<file path="config.mk">
export PLATFORM = ihp-sg13g2
export DESIGN_NAME = mem_port_arbiter_flat
export DESIGN_NICKNAME = d
export VERILOG_FILES = /design/src/rtl/mem_port_arbiter_if.sv /design/src/rtl/mem_port_arbiter.sv /design/src/flat_wrapper.sv
export SDC_FILE = /design/constraint.sdc
export NUM_CORES = 1
export LEC_CHECK = 0
export BUFFER_PORTS_ARGS = -buffer_cell sg13g2_buf_2
export CAP_MARGIN = 15
export CORE_MARGIN = 24
export CORE_UTILIZATION = 32
export CTS_CLUSTER_DIAMETER = 40
export DETAILED_ROUTE_END_ITERATION = 8
export PLACE_DENSITY = 0.84
export SLEW_MARGIN = 5
export SYNTH_ARGS = -nofsm -noshare
export SYNTH_HDL_FRONTEND = slang
export SYNTH_SLANG_ARGS = --single-unit
</file>
<file path="constraint.sdc">
create_clock -name clk -period 1 [get_ports clk]
set_input_delay 0.1 -clock clk [delete_from_list [all_inputs] [get_ports clk]]
set_output_delay 0.1 -clock clk [all_outputs]
set_load 0.05 [all_outputs]
</file>
<file path="src/rtl/mem_port_arbiter_if.sv">
// Bundle of the three requester handshakes and the shared RAM port.
// The arbiter uses the slave view; the requesters/RAM side uses master.
interface mem_port_arbiter_if #(
  parameter int ADDR_W = 13,
  parameter int DATA_W = 16
);
  logic              fetch_req;
  logic [ADDR_W-1:0] fetch_addr;
  logic              fetch_gnt;
  logic              fetch_rvalid;
  logic [DATA_W-1:0] fetch_rdata;

  logic              lsu_req;
  logic              lsu_we;
  logic [ADDR_W-1:0] lsu_addr;
  logic [DATA_W-1:0] lsu_wdata;
  logic [1:0]        lsu_be;
  logic              lsu_gnt;
  logic              lsu_rvalid;
  logic [DATA_W-1:0] lsu_rdata;

  logic              gpu_req;
  logic              gpu_urgent;
  logic [ADDR_W-1:0] gpu_addr;
  logic              gpu_gnt;
  logic              gpu_rvalid;
  logic [DATA_W-1:0] gpu_rdata;

  logic [ADDR_W-1:0] mem_addr;
  logic              mem_we;
  logic [1:0]        mem_be;
  logic [DATA_W-1:0] mem_wdata;
  logic [DATA_W-1:0] mem_rdata;

  modport slave (
    input  fetch_req, fetch_addr,
    output fetch_gnt, fetch_rvalid, fetch_rdata,
    input  lsu_req, lsu_we, lsu_addr, lsu_wdata, lsu_be,
    output lsu_gnt, lsu_rvalid, lsu_rdata,
    input  gpu_req, gpu_urgent, gpu_addr,
    output gpu_gnt, gpu_rvalid, gpu_rdata,
    output mem_addr, mem_we, mem_be, mem_wdata,
    input  mem_rdata
  );

  modport master (
    output fetch_req, fetch_addr,
    input  fetch_gnt, fetch_rvalid, fetch_rdata,
    output lsu_req, lsu_we, lsu_addr, lsu_wdata, lsu_be,
    input  lsu_gnt, lsu_rvalid, lsu_rdata,
    output gpu_req, gpu_urgent, gpu_addr,
    input  gpu_gnt, gpu_rvalid, gpu_rdata,
    input  mem_addr, mem_we, mem_be, mem_wdata,
    output mem_rdata
  );
endinterface

</file>
<file path="src/rtl/mem_port_arbiter.sv">
// Three-way arbiter for the single-port program/data RAM: GPU urgent override,
// fetch anti-starvation override, then round-robin; read data tagged one cycle later.
module mem_port_arbiter #(
  parameter int ADDR_W   = 13,
  parameter int DATA_W   = 16,
  parameter int MAX_WAIT = 4
) (
  input logic               clk,
  input logic               rst_async,
  mem_port_arbiter_if.slave bus
);
  typedef enum logic [1:0] {
    OWN_NONE  = 2'd0,
    OWN_FETCH = 2'd1,
    OWN_LSU   = 2'd2,
    OWN_GPU   = 2'd3
  } owner_t;

  localparam logic [3:0] MAX_WAIT_C = 4'(MAX_WAIT);

  // rr_ptr_reg holds the last-granted requester; GPU at reset makes fetch first.
  owner_t     rr_ptr_reg;
  owner_t     rd_owner_reg;
  logic [3:0] starve_cnt_reg;
  owner_t     gnt_sel;
  logic       gnt_is_read;

  always_comb begin
    gnt_sel = OWN_NONE;
    if (!rst_async) begin
      if (bus.gpu_req && bus.gpu_urgent) begin
        gnt_sel = OWN_GPU;
      end else if (bus.fetch_req && (starve_cnt_reg == MAX_WAIT_C)) begin
        gnt_sel = OWN_FETCH;
      end else begin
        case (rr_ptr_reg)
          OWN_FETCH: begin
            if (bus.lsu_req)        gnt_sel = OWN_LSU;
            else if (bus.gpu_req)   gnt_sel = OWN_GPU;
            else if (bus.fetch_req) gnt_sel = OWN_FETCH;
          end
          OWN_LSU: begin
            if (bus.gpu_req)        gnt_sel = OWN_GPU;
            else if (bus.fetch_req) gnt_sel = OWN_FETCH;
            else if (bus.lsu_req)   gnt_sel = OWN_LSU;
          end
          default: begin
            if (bus.fetch_req)      gnt_sel = OWN_FETCH;
            else if (bus.lsu_req)   gnt_sel = OWN_LSU;
            else if (bus.gpu_req)   gnt_sel = OWN_GPU;
          end
        endcase
      end
    end
  end

  assign bus.fetch_gnt = (gnt_sel == OWN_FETCH);
  assign bus.lsu_gnt   = (gnt_sel == OWN_LSU);
  assign bus.gpu_gnt   = (gnt_sel == OWN_GPU);
  assign gnt_is_read   = (gnt_sel != OWN_NONE) && !((gnt_sel == OWN_LSU) && bus.lsu_we);

  always_comb begin
    bus.mem_addr  = '0;
    bus.mem_we    = 1'b0;
    bus.mem_be    = 2'b00;
    bus.mem_wdata = '0;
    case (gnt_sel)
      OWN_FETCH: begin
        bus.mem_addr = bus.fetch_addr;
        bus.mem_be   = 2'b11;
      end
      OWN_LSU: begin
        bus.mem_addr  = bus.lsu_addr;
        bus.mem_we    = bus.lsu_we;
        bus.mem_be    = bus.lsu_we ? bus.lsu_be : 2'b11;
        bus.mem_wdata = bus.lsu_wdata;
      end
      OWN_GPU: begin
        bus.mem_addr = bus.gpu_addr;
        bus.mem_be   = 2'b11;
      end
      default: ;
    endcase
  end

  always_ff @(posedge clk or posedge rst_async) begin
    if (rst_async) begin
      rr_ptr_reg     <= OWN_GPU;
      rd_owner_reg   <= OWN_NONE;
      starve_cnt_reg <= 4'd0;
    end else begin
      if (gnt_sel != OWN_NONE) begin
        rr_ptr_reg <= gnt_sel;
      end
      rd_owner_reg <= gnt_is_read ? gnt_sel : OWN_NONE;
      if (bus.fetch_req && (gnt_sel != OWN_FETCH)) begin
        if (starve_cnt_reg != MAX_WAIT_C) begin
          starve_cnt_reg <= starve_cnt_reg + 4'd1;
        end
      end else begin
        starve_cnt_reg <= 4'd0;
      end
    end
  end

  // Read data is a plain passthrough; only the owner's rvalid qualifies it.
  assign bus.fetch_rvalid = (rd_owner_reg == OWN_FETCH);
  assign bus.lsu_rvalid   = (rd_owner_reg == OWN_LSU);
  assign bus.gpu_rvalid   = (rd_owner_reg == OWN_GPU);
  assign bus.fetch_rdata  = bus.mem_rdata;
  assign bus.lsu_rdata    = bus.mem_rdata;
  assign bus.gpu_rdata    = bus.mem_rdata;
endmodule
</file>
<file path="src/flat_wrapper.sv">
// flat-port wrapper written by rule: the top's interface ports become plain ports
module mem_port_arbiter_flat 
#(
  parameter int ADDR_W   = 13,
  parameter int DATA_W   = 16,
  parameter int MAX_WAIT = 4
)
  (clk, rst_async, bus_fetch_req, bus_fetch_addr, bus_fetch_gnt, bus_fetch_rvalid, bus_fetch_rdata, bus_lsu_req, bus_lsu_we, bus_lsu_addr, bus_lsu_wdata, bus_lsu_be, bus_lsu_gnt, bus_lsu_rvalid, bus_lsu_rdata, bus_gpu_req, bus_gpu_urgent, bus_gpu_addr, bus_gpu_gnt, bus_gpu_rvalid, bus_gpu_rdata, bus_mem_addr, bus_mem_we, bus_mem_be, bus_mem_wdata, bus_mem_rdata);
  mem_port_arbiter_if #(.ADDR_W(ADDR_W), .DATA_W(DATA_W)) bus_i ();
  input logic clk;
  input logic rst_async;
  input wire logic [$bits(bus_i.fetch_req)-1:0] bus_fetch_req;
  input wire logic [$bits(bus_i.fetch_addr)-1:0] bus_fetch_addr;
  output wire logic [$bits(bus_i.fetch_gnt)-1:0] bus_fetch_gnt;
  output wire logic [$bits(bus_i.fetch_rvalid)-1:0] bus_fetch_rvalid;
  output wire logic [$bits(bus_i.fetch_rdata)-1:0] bus_fetch_rdata;
  input wire logic [$bits(bus_i.lsu_req)-1:0] bus_lsu_req;
  input wire logic [$bits(bus_i.lsu_we)-1:0] bus_lsu_we;
  input wire logic [$bits(bus_i.lsu_addr)-1:0] bus_lsu_addr;
  input wire logic [$bits(bus_i.lsu_wdata)-1:0] bus_lsu_wdata;
  input wire logic [$bits(bus_i.lsu_be)-1:0] bus_lsu_be;
  output wire logic [$bits(bus_i.lsu_gnt)-1:0] bus_lsu_gnt;
  output wire logic [$bits(bus_i.lsu_rvalid)-1:0] bus_lsu_rvalid;
  output wire logic [$bits(bus_i.lsu_rdata)-1:0] bus_lsu_rdata;
  input wire logic [$bits(bus_i.gpu_req)-1:0] bus_gpu_req;
  input wire logic [$bits(bus_i.gpu_urgent)-1:0] bus_gpu_urgent;
  input wire logic [$bits(bus_i.gpu_addr)-1:0] bus_gpu_addr;
  output wire logic [$bits(bus_i.gpu_gnt)-1:0] bus_gpu_gnt;
  output wire logic [$bits(bus_i.gpu_rvalid)-1:0] bus_gpu_rvalid;
  output wire logic [$bits(bus_i.gpu_rdata)-1:0] bus_gpu_rdata;
  output wire logic [$bits(bus_i.mem_addr)-1:0] bus_mem_addr;
  output wire logic [$bits(bus_i.mem_we)-1:0] bus_mem_we;
  output wire logic [$bits(bus_i.mem_be)-1:0] bus_mem_be;
  output wire logic [$bits(bus_i.mem_wdata)-1:0] bus_mem_wdata;
  input wire logic [$bits(bus_i.mem_rdata)-1:0] bus_mem_rdata;
  assign bus_i.fetch_req = bus_fetch_req;
  assign bus_i.fetch_addr = bus_fetch_addr;
  assign bus_fetch_gnt = bus_i.fetch_gnt;
  assign bus_fetch_rvalid = bus_i.fetch_rvalid;
  assign bus_fetch_rdata = bus_i.fetch_rdata;
  assign bus_i.lsu_req = bus_lsu_req;
  assign bus_i.lsu_we = bus_lsu_we;
  assign bus_i.lsu_addr = bus_lsu_addr;
  assign bus_i.lsu_wdata = bus_lsu_wdata;
  assign bus_i.lsu_be = bus_lsu_be;
  assign bus_lsu_gnt = bus_i.lsu_gnt;
  assign bus_lsu_rvalid = bus_i.lsu_rvalid;
  assign bus_lsu_rdata = bus_i.lsu_rdata;
  assign bus_i.gpu_req = bus_gpu_req;
  assign bus_i.gpu_urgent = bus_gpu_urgent;
  assign bus_i.gpu_addr = bus_gpu_addr;
  assign bus_gpu_gnt = bus_i.gpu_gnt;
  assign bus_gpu_rvalid = bus_i.gpu_rvalid;
  assign bus_gpu_rdata = bus_i.gpu_rdata;
  assign bus_mem_addr = bus_i.mem_addr;
  assign bus_mem_we = bus_i.mem_we;
  assign bus_mem_be = bus_i.mem_be;
  assign bus_mem_wdata = bus_i.mem_wdata;
  assign bus_i.mem_rdata = bus_mem_rdata;
  mem_port_arbiter #(.ADDR_W(ADDR_W), .DATA_W(DATA_W), .MAX_WAIT(MAX_WAIT)) u_core (.clk(clk), .rst_async(rst_async), .bus(bus_i));
endmodule
</file>
==> results of run 1 <==
## critical path, delay by kind of cell (launching register included)
kind | cells | cell delay [ns]
compound gates | 2 | 0.17
flops | 1 | 0.19
xor+xnor | 1 | 0.09
simple gates | 2 | 0.20
buf+inv | 4 | 0.52
## layer usage
| metal | routed length (µm) | up-vias |
|---|---|---|
| Metal1 | - | 782 |
| Metal2 | 4545 | 674 |
| Metal3 | 3104 | 40 |
| Metal4 | 209 | 0 |
| Metal5 | 0 | - |
## kinds of logic after synthesis
logic type / after synthesis / synth area share [%]
simple gates: 61 / 31.11
xor+xnor: 4 / 2.853
flops: 8 / 19.26
compound gates: 41 / 19.68
buf+inv: 76 / 27.10
## power by group through the flow
stage | clock (W) | sequential (W) | combinational, W
floorplan | 0 | 0.000512 | 0.000688
global placement | 0 | 0.000505 | 0.000766
detailed placement | 0 | 0.000507 | 0.000777
CTS | 0.000186 | 0.000502 | 0.000916
global route | 0.000199 | 0.000507 | 0.000996
finish | 0.000183 | 0.000503 | 0.000939
## worst max path at each step
stage,end,cells after the start
final,bus_mem_addr[7],9
after CTS,bus_mem_addr[7],9
after detailed placement,bus_mem_addr[7],9
after floorplan,bus_mem_addr[10],6
after global placement,bus_mem_addr[6],8
after global routing,bus_mem_addr[7],9
## timing repair
action | in CTS | in global routing
setup buffers | 4 | 6
pin swaps | 3 | 9
endpoints found under the setup margin | 41 | 43
gates resized for setup | 67 | 6
## area by class of cell
| type | instances | area [µm²] | area share [%] |
|---|---|---|---|
| repair buffers | 147 | 1736 | 50.39 |
| flip-flops and latches | 8 | 395.5 | 11.48 |
| clock buffers | 3 | 43.55 | 1.264 |
| multi-input cells | 106 | 1163 | 33.75 |
| inverters | 19 | 107.1 | 3.107 |
## cell usage in the layout (no fill, tap or decap), types with 3 or more instances in the layout
cell | synthesis | routed
nor2_1 | 4 | 3
buf_8 | 2 | 24
and2_2 | 0 | 17
buf_4 | 0 | 23
dfrbpq_1 | 8 | 6
o21ai_1 | 21 | 21
and4_1 | 13 | 13
buf_2 | 1 | 73
inv_1 | 19 | 17
buf_1 | 54 | 30
nand2_1 | 6 | 5
a21oi_2 | 0 | 3
a22oi_1 | 14 | 14
nor2b_1 | 7 | 6
## per-stage QoR
step / setup WS (ns) / area, µm² / hold WS, ns / TNS (ns) / power, W
floorplan: -0.3483 / 2116 / 0.1738 / -6.595 / 0.001200
global placement: -0.1977 / 2874 / 0.2003 / -6.180 / 0.001271
finish: -0.4031 / 3446 / 0.09593 / -13.12 / 0.001624
CTS: -0.3762 / 3391 / 0.09328 / -11.82 / 0.001605
detailed placement: -0.2193 / 2874 / 0.2003 / -6.859 / 0.001284
global route: -0.5269 / 3446 / 0.09068 / -16.67 / 0.001702
==> summary.txt, run 1 <==
Timing
  • Max-fanout violation count: 0
  • Worst Skew: around 0.0045 ns
  • Fmax: approximately 0.7 GHz
  • RSZ-0062 raised after global routing: yes
  • Slew @ Worst Pin: 0.2444 ns
  • Final worst path period need: ~1.4 ns
  • Final Hold Viols: 0
  • Worst setup margin: -0.4031 ns
  • Final period util: 140.3%
  • Max-slew headroom: 90.25%
  • Slew Viols, Final: 0
  • Setup violators final: 42

Clocking
  • CTS sink cnt: 8
  • CTS Hold Buffers Added: 0
  • CTS tree: built
  • Clock Latency Late Sink: roughly 0.16 ns
  • Clk buf depth: 2
  • Inserted Clock Buffers: 3
  • CTS Root Cell: buf_4
  • H-tree depth: 1
  • Clk slew on worst S/H paths: around 0.030 ns

Worst setup path
  • Kind of critical path: reg -> out
  • Setup crit start: u_core.rr_ptr_reg[0]$_DFFE_PP1P_
  • Worst Reg-to-Reg Cells: 8
  • Crit Path Max Fanout: 7
  • Critical path launch point type: flip-flop
  • Reg2reg end: u_core.starve_cnt_reg[0]$_DFFE_PP0P_
  • Cell breakdown of the critical path: buf_4, xnor2_1, and3_1, nor3_2, buf_2, buf_1, a22oi_1, o21ai_1, buf_4
  • Flop2flop setup slack: -0.18 ns
  • Crit path required time: ~0.9 ns
  • Worst r2r src: u_core.rr_ptr_reg[1]$_DFFE_PP1P_
  • Largest stage delay on the critical path: 0.19 ns
  • CP Capture Type: primary output
  • Data arrival time of the worst path: ~1.3 ns
  • Slowest-stage cell, CP: dfrbpq_2
  • Most Frequent Cell on Critical Path: buf_4

Route
  • Total wire length: a little under 8000 µm
  • Antenna Violating Nets Remaining: 0
  • Residual DRC: 0
  • Total number of vias: 1496
  • WL per Instance: approximately 28 µm
  • DR iter-0 viols: 148
  • Vias per cell: around 5.3
  • Number of detailed-route iterations in the first pass: 4

Logic synthesis
  • Mean Syn Cell Area: 10.71 µm²
  • Area leader, netlist: buf_1
  • Synth Net Count: 270
  • Syn Inst Count: 190
  • #FFs+latches synth: 8
  • Yosys Warn Count: 1
  • Synth cell count leaders: buf_1 (54), o21ai_1 (21), and2_1 (19), inv_1 (19), a22oi_1 (14)
  • Cell area after synthesis: a little over 2000 µm²
  • Count leader, synth: buf_1
  • Primary FF master, synth: dfrbpq_1
  • Yosys cell types: 23
  • Synth top area cells: buf_1 (19%), dfrbpq_1 (19%), o21ai_1 (9.4%)
  • Top cell type's share of synthesized area: ~19%
  • Post-synthesis sequential area ratio: approximately a fifth

Status
  • Failing checks: setup timing
  • Status: finished, violations left

Final layout
  • Area delta synth->final: 69.25%
  • Final net count: 365
  • Final Util: between 50 and 60%
  • Filler Cell Count: 324
  • Finished Layout Cells: 283
  • Max FFs per register: 4
  • Share of cells above drive strength 1: between 50% and 60%
  • Antenna cells: 0

Global routing
  • GRT Overall Usage: 6.237%
  • First-pass GRT wire length: around 11000 µm
  • Initial antenna violation count: 0
  • GR Overflow Total: 0
  • Top Usage Layer GRT: Metal2
  • Vias in the first global route: between 1500 and 2000
  • Grt Metal2 use: between 10% and 20%
  • Metal4 Usage GRT: less than 1%
  • Largest net degree at the start of global routing: 9
  • GR Layer Usage Metal3: 8.831%

Pwr
  • Sequential Power Share: 31.0%
  • Psw: 0.0006012 W
  • Combinational power share: between 50% and 60%
  • Internal power: between 0.001 and 0.0015 W
  • Switching portion of total power: between 30 and 40%
  • Clock group share of total power: around 11%
  • Power density over the cells: about 470 nW/µm²
  • VDD IR max: between 2000 and 2500 µV
  • Leakage Power: 201.6 nW

Floorplanning
  • Tap cells: 0
  • I/O pin count: ~170
  • Starting density of the core: between 30% and 40%
  • Die ar.: between 15000 and 20000 µm²
  • Chip Width: 127.8 µm
  • Core ar.: approximately 6000 µm²
  • FP Rows: 20
  • Die H: 127.8 µm

Worst hold path
  • Hold depth: 2
  • Hold Path End: u_core.rd_owner_reg[1]$_DFF_PP0_
  • Worst hold path type: in -> reg
  • Worst Hold Launch: bus_lsu_we

Place
  • Port-buffer cells: about 100
  • DPL Wire Length: ~6300 µm
  • Post-placement cell count: between 200 and 300
  • GPL Wtd Cong: around 0.6

Run
  • MaxCap Viol Count: 0
Note: power is estimated with default switching activity, not from simulation.
==> run 2, diff against run 1 <==
--- a/config.mk
+++ b/config.mk
@@ -5,13 +5,13 @@
 export SDC_FILE = /design/constraint.sdc
 export NUM_CORES = 1
 export LEC_CHECK = 0
-export BUFFER_PORTS_ARGS = -buffer_cell sg13g2_buf_2
 export CAP_MARGIN = 15
-export CORE_MARGIN = 24
-export CORE_UTILIZATION = 32
+export CORE_AREA = 24 24 87 90
 export CTS_CLUSTER_DIAMETER = 40
 export DETAILED_ROUTE_END_ITERATION = 8
-export PLACE_DENSITY = 0.84
+export DIE_AREA = 0 0 111 114
+export DONT_BUFFER_PORTS = 1
+export PLACE_DENSITY = 0.75
 export SLEW_MARGIN = 5
 export SYNTH_ARGS = -nofsm -noshare
 export SYNTH_HDL_FRONTEND = slang
==> summary.txt, run 2 (synthesis results as in run 1) <==
Status
  • Status: finished, violations left
  • Failing checks: setup timing

Global routing
  • GR Overflow Total: 0
  • First-pass GRT wire length: ~10000 µm
  • Initial antenna violation count: 0
  • Largest net degree at the start of global routing: 9
  • Vias in the first global route: around 1200
  • GRT Overall Usage: 7.297%

Final layout
  • Share of cells above drive strength 1: a little under two fifths
  • Most frequent cells in the layout: buf_1 (28), buf_8 (23), o21ai_1 (21)
  • Post-Layout Inst Area: roughly 2700 µm²
  • Final Util: ~70%
  • Antenna cells: 0
  • Max FFs per register: 4
  • Area delta synth->final: 31.28%
  • Final net count: between 200 and 300
  • Commonest non-fill, non-tap cell in the layout: buf_1

Timing
  • RSZ-0062 raised after global routing: yes
  • Final Hold Viols: 0
  • Slew Viols, Final: 0
  • Final period util: 136.9%
  • Setup TNS: -12.74 ns
  • Worst setup margin: -0.3694 ns
  • Max-slew headroom: 90.84%
  • Slew @ Worst Pin: between 0.2 and 0.25 ns
  • Setup violators final: 43
  • Max-fanout violation count: 0
  • Worst Skew: 0.001061 ns
  • Final worst path period need: between 1 and 1.5 ns
  • Fmax: about 0.73 GHz

Clocking
  • Clk slew on worst S/H paths: roughly 0.050 ns
  • CTS tree: built
  • Clk buf depth: 2
  • Inserted Clock Buffers: 3
  • H-tree depth: 1
  • CTS Root Cell: buf_2
  • CTS sink cnt: 8
  • Clock Latency Late Sink: 0.16 ns

Floorplanning
  • Starting density of the core: 53.53%
  • Die H: between 100 and 150 µm
  • Tap cells: 0
  • FP Rows: 16
  • I/O pin count: between 150 and 200
  • Die ar.: approximately 13000 µm²
  • Core ar.: between 3000 and 4000 µm²
  • Chip Width: around 110 µm

Place
  • DPL Wire Length: just over 6000 µm
  • Placed cell areas: ~2300 µm²
  • Port-buffer cells: 0
  • GPL Wtd Cong: around 0.65
  • DP Worst Slack: -0.2734 ns

Worst setup path
  • Kind of critical path: reg -> out
  • Data arrival time of the worst path: 1.27 ns
  • Reg2reg end: u_core.starve_cnt_reg[0]$_DFFE_PP0P_
  • Cell breakdown of the critical path: nand2_2, o21ai_1, buf_1, buf_2, and4_1, a22oi_1, o21ai_1, buf_8
  • CP Capture Type: primary output
  • Largest stage delay on the critical path: between 0.2 and 0.25 ns
  • Crit Path Max Fanout: 7
  • Crit path required time: around 0.9 ns
  • Critical path launch point type: flip-flop
  • Worst Reg-to-Reg Cells: 8
  • Worst r2r src: u_core.rr_ptr_reg[1]$_DFFE_PP1P_
  • Flop2flop setup slack: -0.14 ns
  • Slowest-stage cell, CP: dfrbpq_2
  • Most Frequent Cell on Critical Path: o21ai_1

Pwr
  • Leakage Power: 99.74 nW
  • Power density over the cells: 583.4 nW/µm²
  • VDD IR max: about 4900 µV
  • Power Total: between 0.0015 and 0.002 W

Worst hold path
  • Worst Hold Launch: bus_fetch_req
  • Worst hold path type: in -> reg
  • Hold Path End: u_core.starve_cnt_reg[1]$_DFFE_PP0P_
  • Hold depth: 2

Route
  • WL per Instance: 34.41 µm
  • Number of detailed-route iterations in the first pass: 4
  • Vias per cell: 6.283
  • Antenna Violating Nets Remaining: 0
  • Total number of vias: ~1300
  • DR iter-0 viols: 87
  • Total wire length: slightly above 7000 µm
  • Residual DRC: 0

Run
  • MaxCap Viol Count: 0
## run 2: cell count changes in the layout (fill, tap and decap cells not counted), sizes merged
cell         change
buf             -79
dlygate4sd3      +1
## run 2: worst max-delay path by stage
stage | end | slack, ns | start | cells past startpoint
after global routing | bus_mem_addr[3] | -0.47 | u_core.rr_ptr_reg[1]$_DFFE_PP1P_ | 8
final | bus_mem_addr[5] | -0.37 | u_core.rr_ptr_reg[1]$_DFFE_PP1P_ | 8
after floorplan | bus_mem_addr[10] | -0.35 | u_core.rr_ptr_reg[1]$_DFFE_PP1P_ | 6
after global placement | bus_mem_addr[8] | -0.19 | u_core.rr_ptr_reg[0]$_DFFE_PP1P_ | 8
after detailed placement | bus_mem_addr[5] | -0.27 | u_core.rr_ptr_reg[1]$_DFFE_PP1P_ | 8
after CTS | bus_mem_addr[9] | -0.34 | u_core.rr_ptr_reg[0]$_DFFE_PP1P_ | 8
## run 2: area by class of cell
| class | instances | area [µm²] |
|---|---|---|
| Clock buffer | 4 | 34.47 |
| Fill cell | 178 | 1130 |
| Inverter | 19 | 107.1 |
| Multi-Input combinational cell | 106 | 1174 |
| Sequential cell | 8 | 395.5 |
| Timing Repair Buffer | 68 | 961.6 |
## run 2: what timing repair did
action | in CTS | in global routing
pin swaps | 18 | 17
resized for setup | 23 | 12
endpoints found under the hold margin | 0 | 1
setup endpoints to repair | 42 | 43
hold buffers | 0 | 1
setup buffers | 11 | 4
## run 2: worst max-delay path: cells and delay by family (launching register included)
| kind | cells | cell delay (ns) |
|---|---|---|
| buffers and inverters | 3 | 0.36 |
| AOI/OAI and AO/OA | 3 | 0.29 |
| DFF | 1 | 0.23 |
| and+or+nand+nor | 2 | 0.23 |
## run 2: per-layer routing
metal   GRT usage (%)  routed length, µm  up-vias
Metal1              -                  -      629
Metal2          20.40               4046      591
Metal4         0.3857                311        0
Metal3          9.918               2697       68
Metal5              0                  0        -
## run 2: stage by stage
step | std cells | hold slack [ns]
6_report | 205 | 0.05094
3_3_place_gp | 188 | 0.1759
3_5_place_dp | 188 | 0.1765
4_1_cts | 201 | 0.006850
2_1_floorplan | 190 | 0.1738
5_1_grt | 205 | 0.04000
## run 2: where the power goes
group          internal, W  switching (W)
clock            0.0000706      0.0000752
sequential        0.000483      0.0000218
combinational     0.000417       0.000492
total             0.000970       0.000589
==> run 3, diff against run 2 <==
--- a/config.mk
+++ b/config.mk
@@ -6,12 +6,14 @@
 export NUM_CORES = 1
 export LEC_CHECK = 0
 export CAP_MARGIN = 15
-export CORE_AREA = 24 24 87 90
+export CELL_PAD_IN_SITES_DETAIL_PLACEMENT = 0
+export CELL_PAD_IN_SITES_GLOBAL_PLACEMENT = 1
+export CORE_MARGIN = 24
+export CORE_UTILIZATION = 36
 export CTS_CLUSTER_DIAMETER = 40
 export DETAILED_ROUTE_END_ITERATION = 8
-export DIE_AREA = 0 0 111 114
 export DONT_BUFFER_PORTS = 1
-export PLACE_DENSITY = 0.75
+export PLACE_DENSITY = 0.83
 export SLEW_MARGIN = 5
 export SYNTH_ARGS = -nofsm -noshare
 export SYNTH_HDL_FRONTEND = slang
==> summary.txt, run 3 (synthesis results as in run 1) <==
Pwr
  • Combinational power share: about 58%
  • Switching portion of total power: between 30% and 40%
  • Leakage Power: about 190 nW
  • Power Total: approximately 0.0017 W
  • Internal power: about 0.0011 W
  • Sequential Power Share: 30.6%
  • Power density over the cells: between 500 and 600 nW/µm²
  • VDD IR max: ~4500 µV
  • Clock group share of total power: between 10 and 15%
  • Psw: between 0.0005 and 0.0006 W

Floorplanning
  • FP Rows: 19
  • I/O pin count: between 150 and 200
  • Starting density of the core: 37.85%
  • Core ar.: around 5400 µm²
  • Tap cells: 0
  • Die H: about 120 µm
  • Chip Width: approximately 120 µm
  • Die ar.: approximately 15000 µm²

Worst setup path
  • Worst Reg-to-Reg Cells: 9
  • Slowest-stage cell, CP: dfrbpq_2
  • Setup crit start: u_core.rr_ptr_reg[0]$_DFFE_PP1P_
  • Kind of critical path: reg -> out
  • CP Capture Type: primary output
  • Data arrival time of the worst path: between 1 and 1.5 ns
  • Reg2reg end: u_core.rd_owner_reg[1]$_DFF_PP0_
  • Largest stage delay on the critical path: around 0.21 ns
  • Crit path required time: 0.90 ns
  • Crit Path Max Fanout: 8
  • Critical path launch point type: flip-flop
  • Crit path depth: 8
  • WP buf/inv: 3
  • Flop2flop setup slack: -0.20 ns
  • Crit-path leading delay family: simple AND/OR/NAND/NOR gates
  • Worst r2r src: u_core.rr_ptr_reg[0]$_DFFE_PP1P_
  • End point of the critical path: bus_mem_wdata[6]
  • Cell breakdown of the critical path: nor2b_1, o21ai_1, buf_2, buf_1, and2_1, and3_2, buf_8, and2_2

Clocking
  • CTS tree: built
  • CTS sink cnt: 8
  • Inserted Clock Buffers: 3
  • H-tree depth: 1
  • Clk buf depth: 2
  • Clk slew on worst S/H paths: approximately 0.030 ns
  • CTS Root Cell: buf_4
  • Clock Latency Late Sink: roughly 0.16 ns
  • CTS Hold Buffers Added: 0

Timing
  • Max-fanout violation count: 0
  • Final Hold Viols: 0
  • RSZ-0062 raised after global routing: yes
  • Setup violators final: 43
  • Fmax: about 0.7 GHz
  • Final period util: 140.8%
  • Worst Skew: about 0.0017 ns
  • Max-slew headroom: 91.03%
  • Worst setup margin: -0.4075 ns
  • Final worst path period need: between 1 and 1.5 ns
  • Slew @ Worst Pin: between 0.2 and 0.25 ns
  • Slew Viols, Final: 0

Global routing
  • First-pass GRT wire length: around 9500 µm
  • Initial antenna violation count: 0
  • GR Overflow Total: 0
  • Largest net degree at the start of global routing: 9
  • GRT Overall Usage: under 10%
  • Vias in the first global route: approximately 1200

Status
  • Failing checks: setup timing
  • Status: finished, violations left

Worst hold path
  • Worst hold path type: in -> reg

Route
  • Total number of vias: between 1000 and 1500
  • Number of detailed-route iterations in the first pass: 4
  • DR iter-0 viols: between 90 and 100
  • Residual DRC: 0
  • Vias per cell: 5.831
  • WL per Instance: 31.73 µm
  • Total wire length: just under 7000 µm
  • Antenna Violating Nets Remaining: 0

Place
  • DP Worst Slack: -0.2411 ns
  • DPL Wire Length: 5936 µm
  • GPL Wtd Cong: slightly below 0.6
  • Port-buffer cells: 0
  • Post-placement cell count: 193

Final layout
  • Antenna cells: 0
  • Share of cells above drive strength 1: roughly a third
  • Most frequent cells in the layout: buf_1 (42), buf_8 (26), o21ai_1 (21)
  • Finished Layout Cells: between 200 and 250
  • Max FFs per register: 4
  • Area delta synth->final: 39.66%
  • Commonest non-fill, non-tap cell in the layout: buf_1
  • Final Util: between 50% and 60%
  • Final net count: 300

Run
  • MaxCap Viol Count: 0
==> run 3: cell types whose count changed in the layout (fill, tap and decap cells not counted), moves of 3 or more <==
| cell | change |
|---|---|
| buf_1 | +14 |
| buf_8 | +3 |
| nor2_2 | -3 |
| nor2_1 | +3 |
| buf_2 | -6 |
| buf_4 | +3 |
==> run 3: power groups by stage <==
stage | sequential, W | combinational, W | clock, W
2_1_floorplan | 0.000512 | 0.000688 | 0
3_3_place_gp | 0.000507 | 0.000805 | 0
3_5_place_dp | 0.000512 | 0.000823 | 0
4_1_cts | 0.000507 | 0.000881 | 0.000191
5_1_grt | 0.000510 | 0.00101 | 0.000202
6_report | 0.000506 | 0.000962 | 0.000187
==> run 3: how the worst min path moves through the flow <==
stage                    start                          endpoint  slack, ns  depth (start not counted)
floorplan           bus_lsu_we  u_core.rd_owner_reg[1]$_DFF_PP0_       0.17                          1
global placement    bus_lsu_we  u_core.rd_owner_reg[1]$_DFF_PP0_       0.18                          1
detailed placement  bus_lsu_we  u_core.rd_owner_reg[1]$_DFF_PP0_       0.18                          1
CTS                 bus_lsu_we  u_core.rd_owner_reg[1]$_DFF_PP0_       0.01                          1
global route        bus_lsu_we  u_core.rd_owner_reg[1]$_DFF_PP0_      0.006                          1
finish              bus_lsu_we  u_core.rd_owner_reg[1]$_DFF_PP0_       0.01                          1
==> run 3: repair_timing <==
item | 4_1_cts | 5_1_grt
setup buffers | 7 | 16
pin swaps | 11 | 17
cloned | 0 | 0
endpoints found under the setup margin | 42 | 42
gates resized for setup | 17 | 16
==> run 3: final cells by class <==
class	instances	area (µm²)
Clock buffer	4	50.80
Fill cell	321	2535
Inverter	19	107.1
Multi-Input combinational cell	106	1154
Sequential cell	8	395.5
Timing Repair Buffer	82	1136
==> run 3: metrics by stage <==
stage	TNS, ns	hold slack [ns]	cell area (µm²)
2_1_floorplan	-6.595	0.1738	2116
3_3_place_gp	-5.441	0.1764	2408
3_5_place_dp	-7.408	0.1758	2408
4_1_cts	-13.27	0.01179	2618
5_1_grt	-17.33	0.006026	2843
6_report	-14.05	0.01024	2843
==> run 3: routing by layer <==
metal / routed length, µm / vias to the layer above / global-route usage (%)
Metal5: 0 / - / 0
Metal4: 107 / 0 / 0.06017
Metal3: 2947 / 30 / 8.586
Metal2: 3894 / 595 / 14.80
Metal1: - / 652 / -
==> run 3: worst reg2reg max path, stage by stage (launching register included) <==
cell and delay [ns]:
dfrbpq_2 0.21, nor2b_1 0.08, o21ai_1 0.09, buf_2 0.11
buf_1 0.08, and2_1 0.09, and3_2 0.20, buf_8 0.10
buf_1 0.07, a21oi_2 0.05
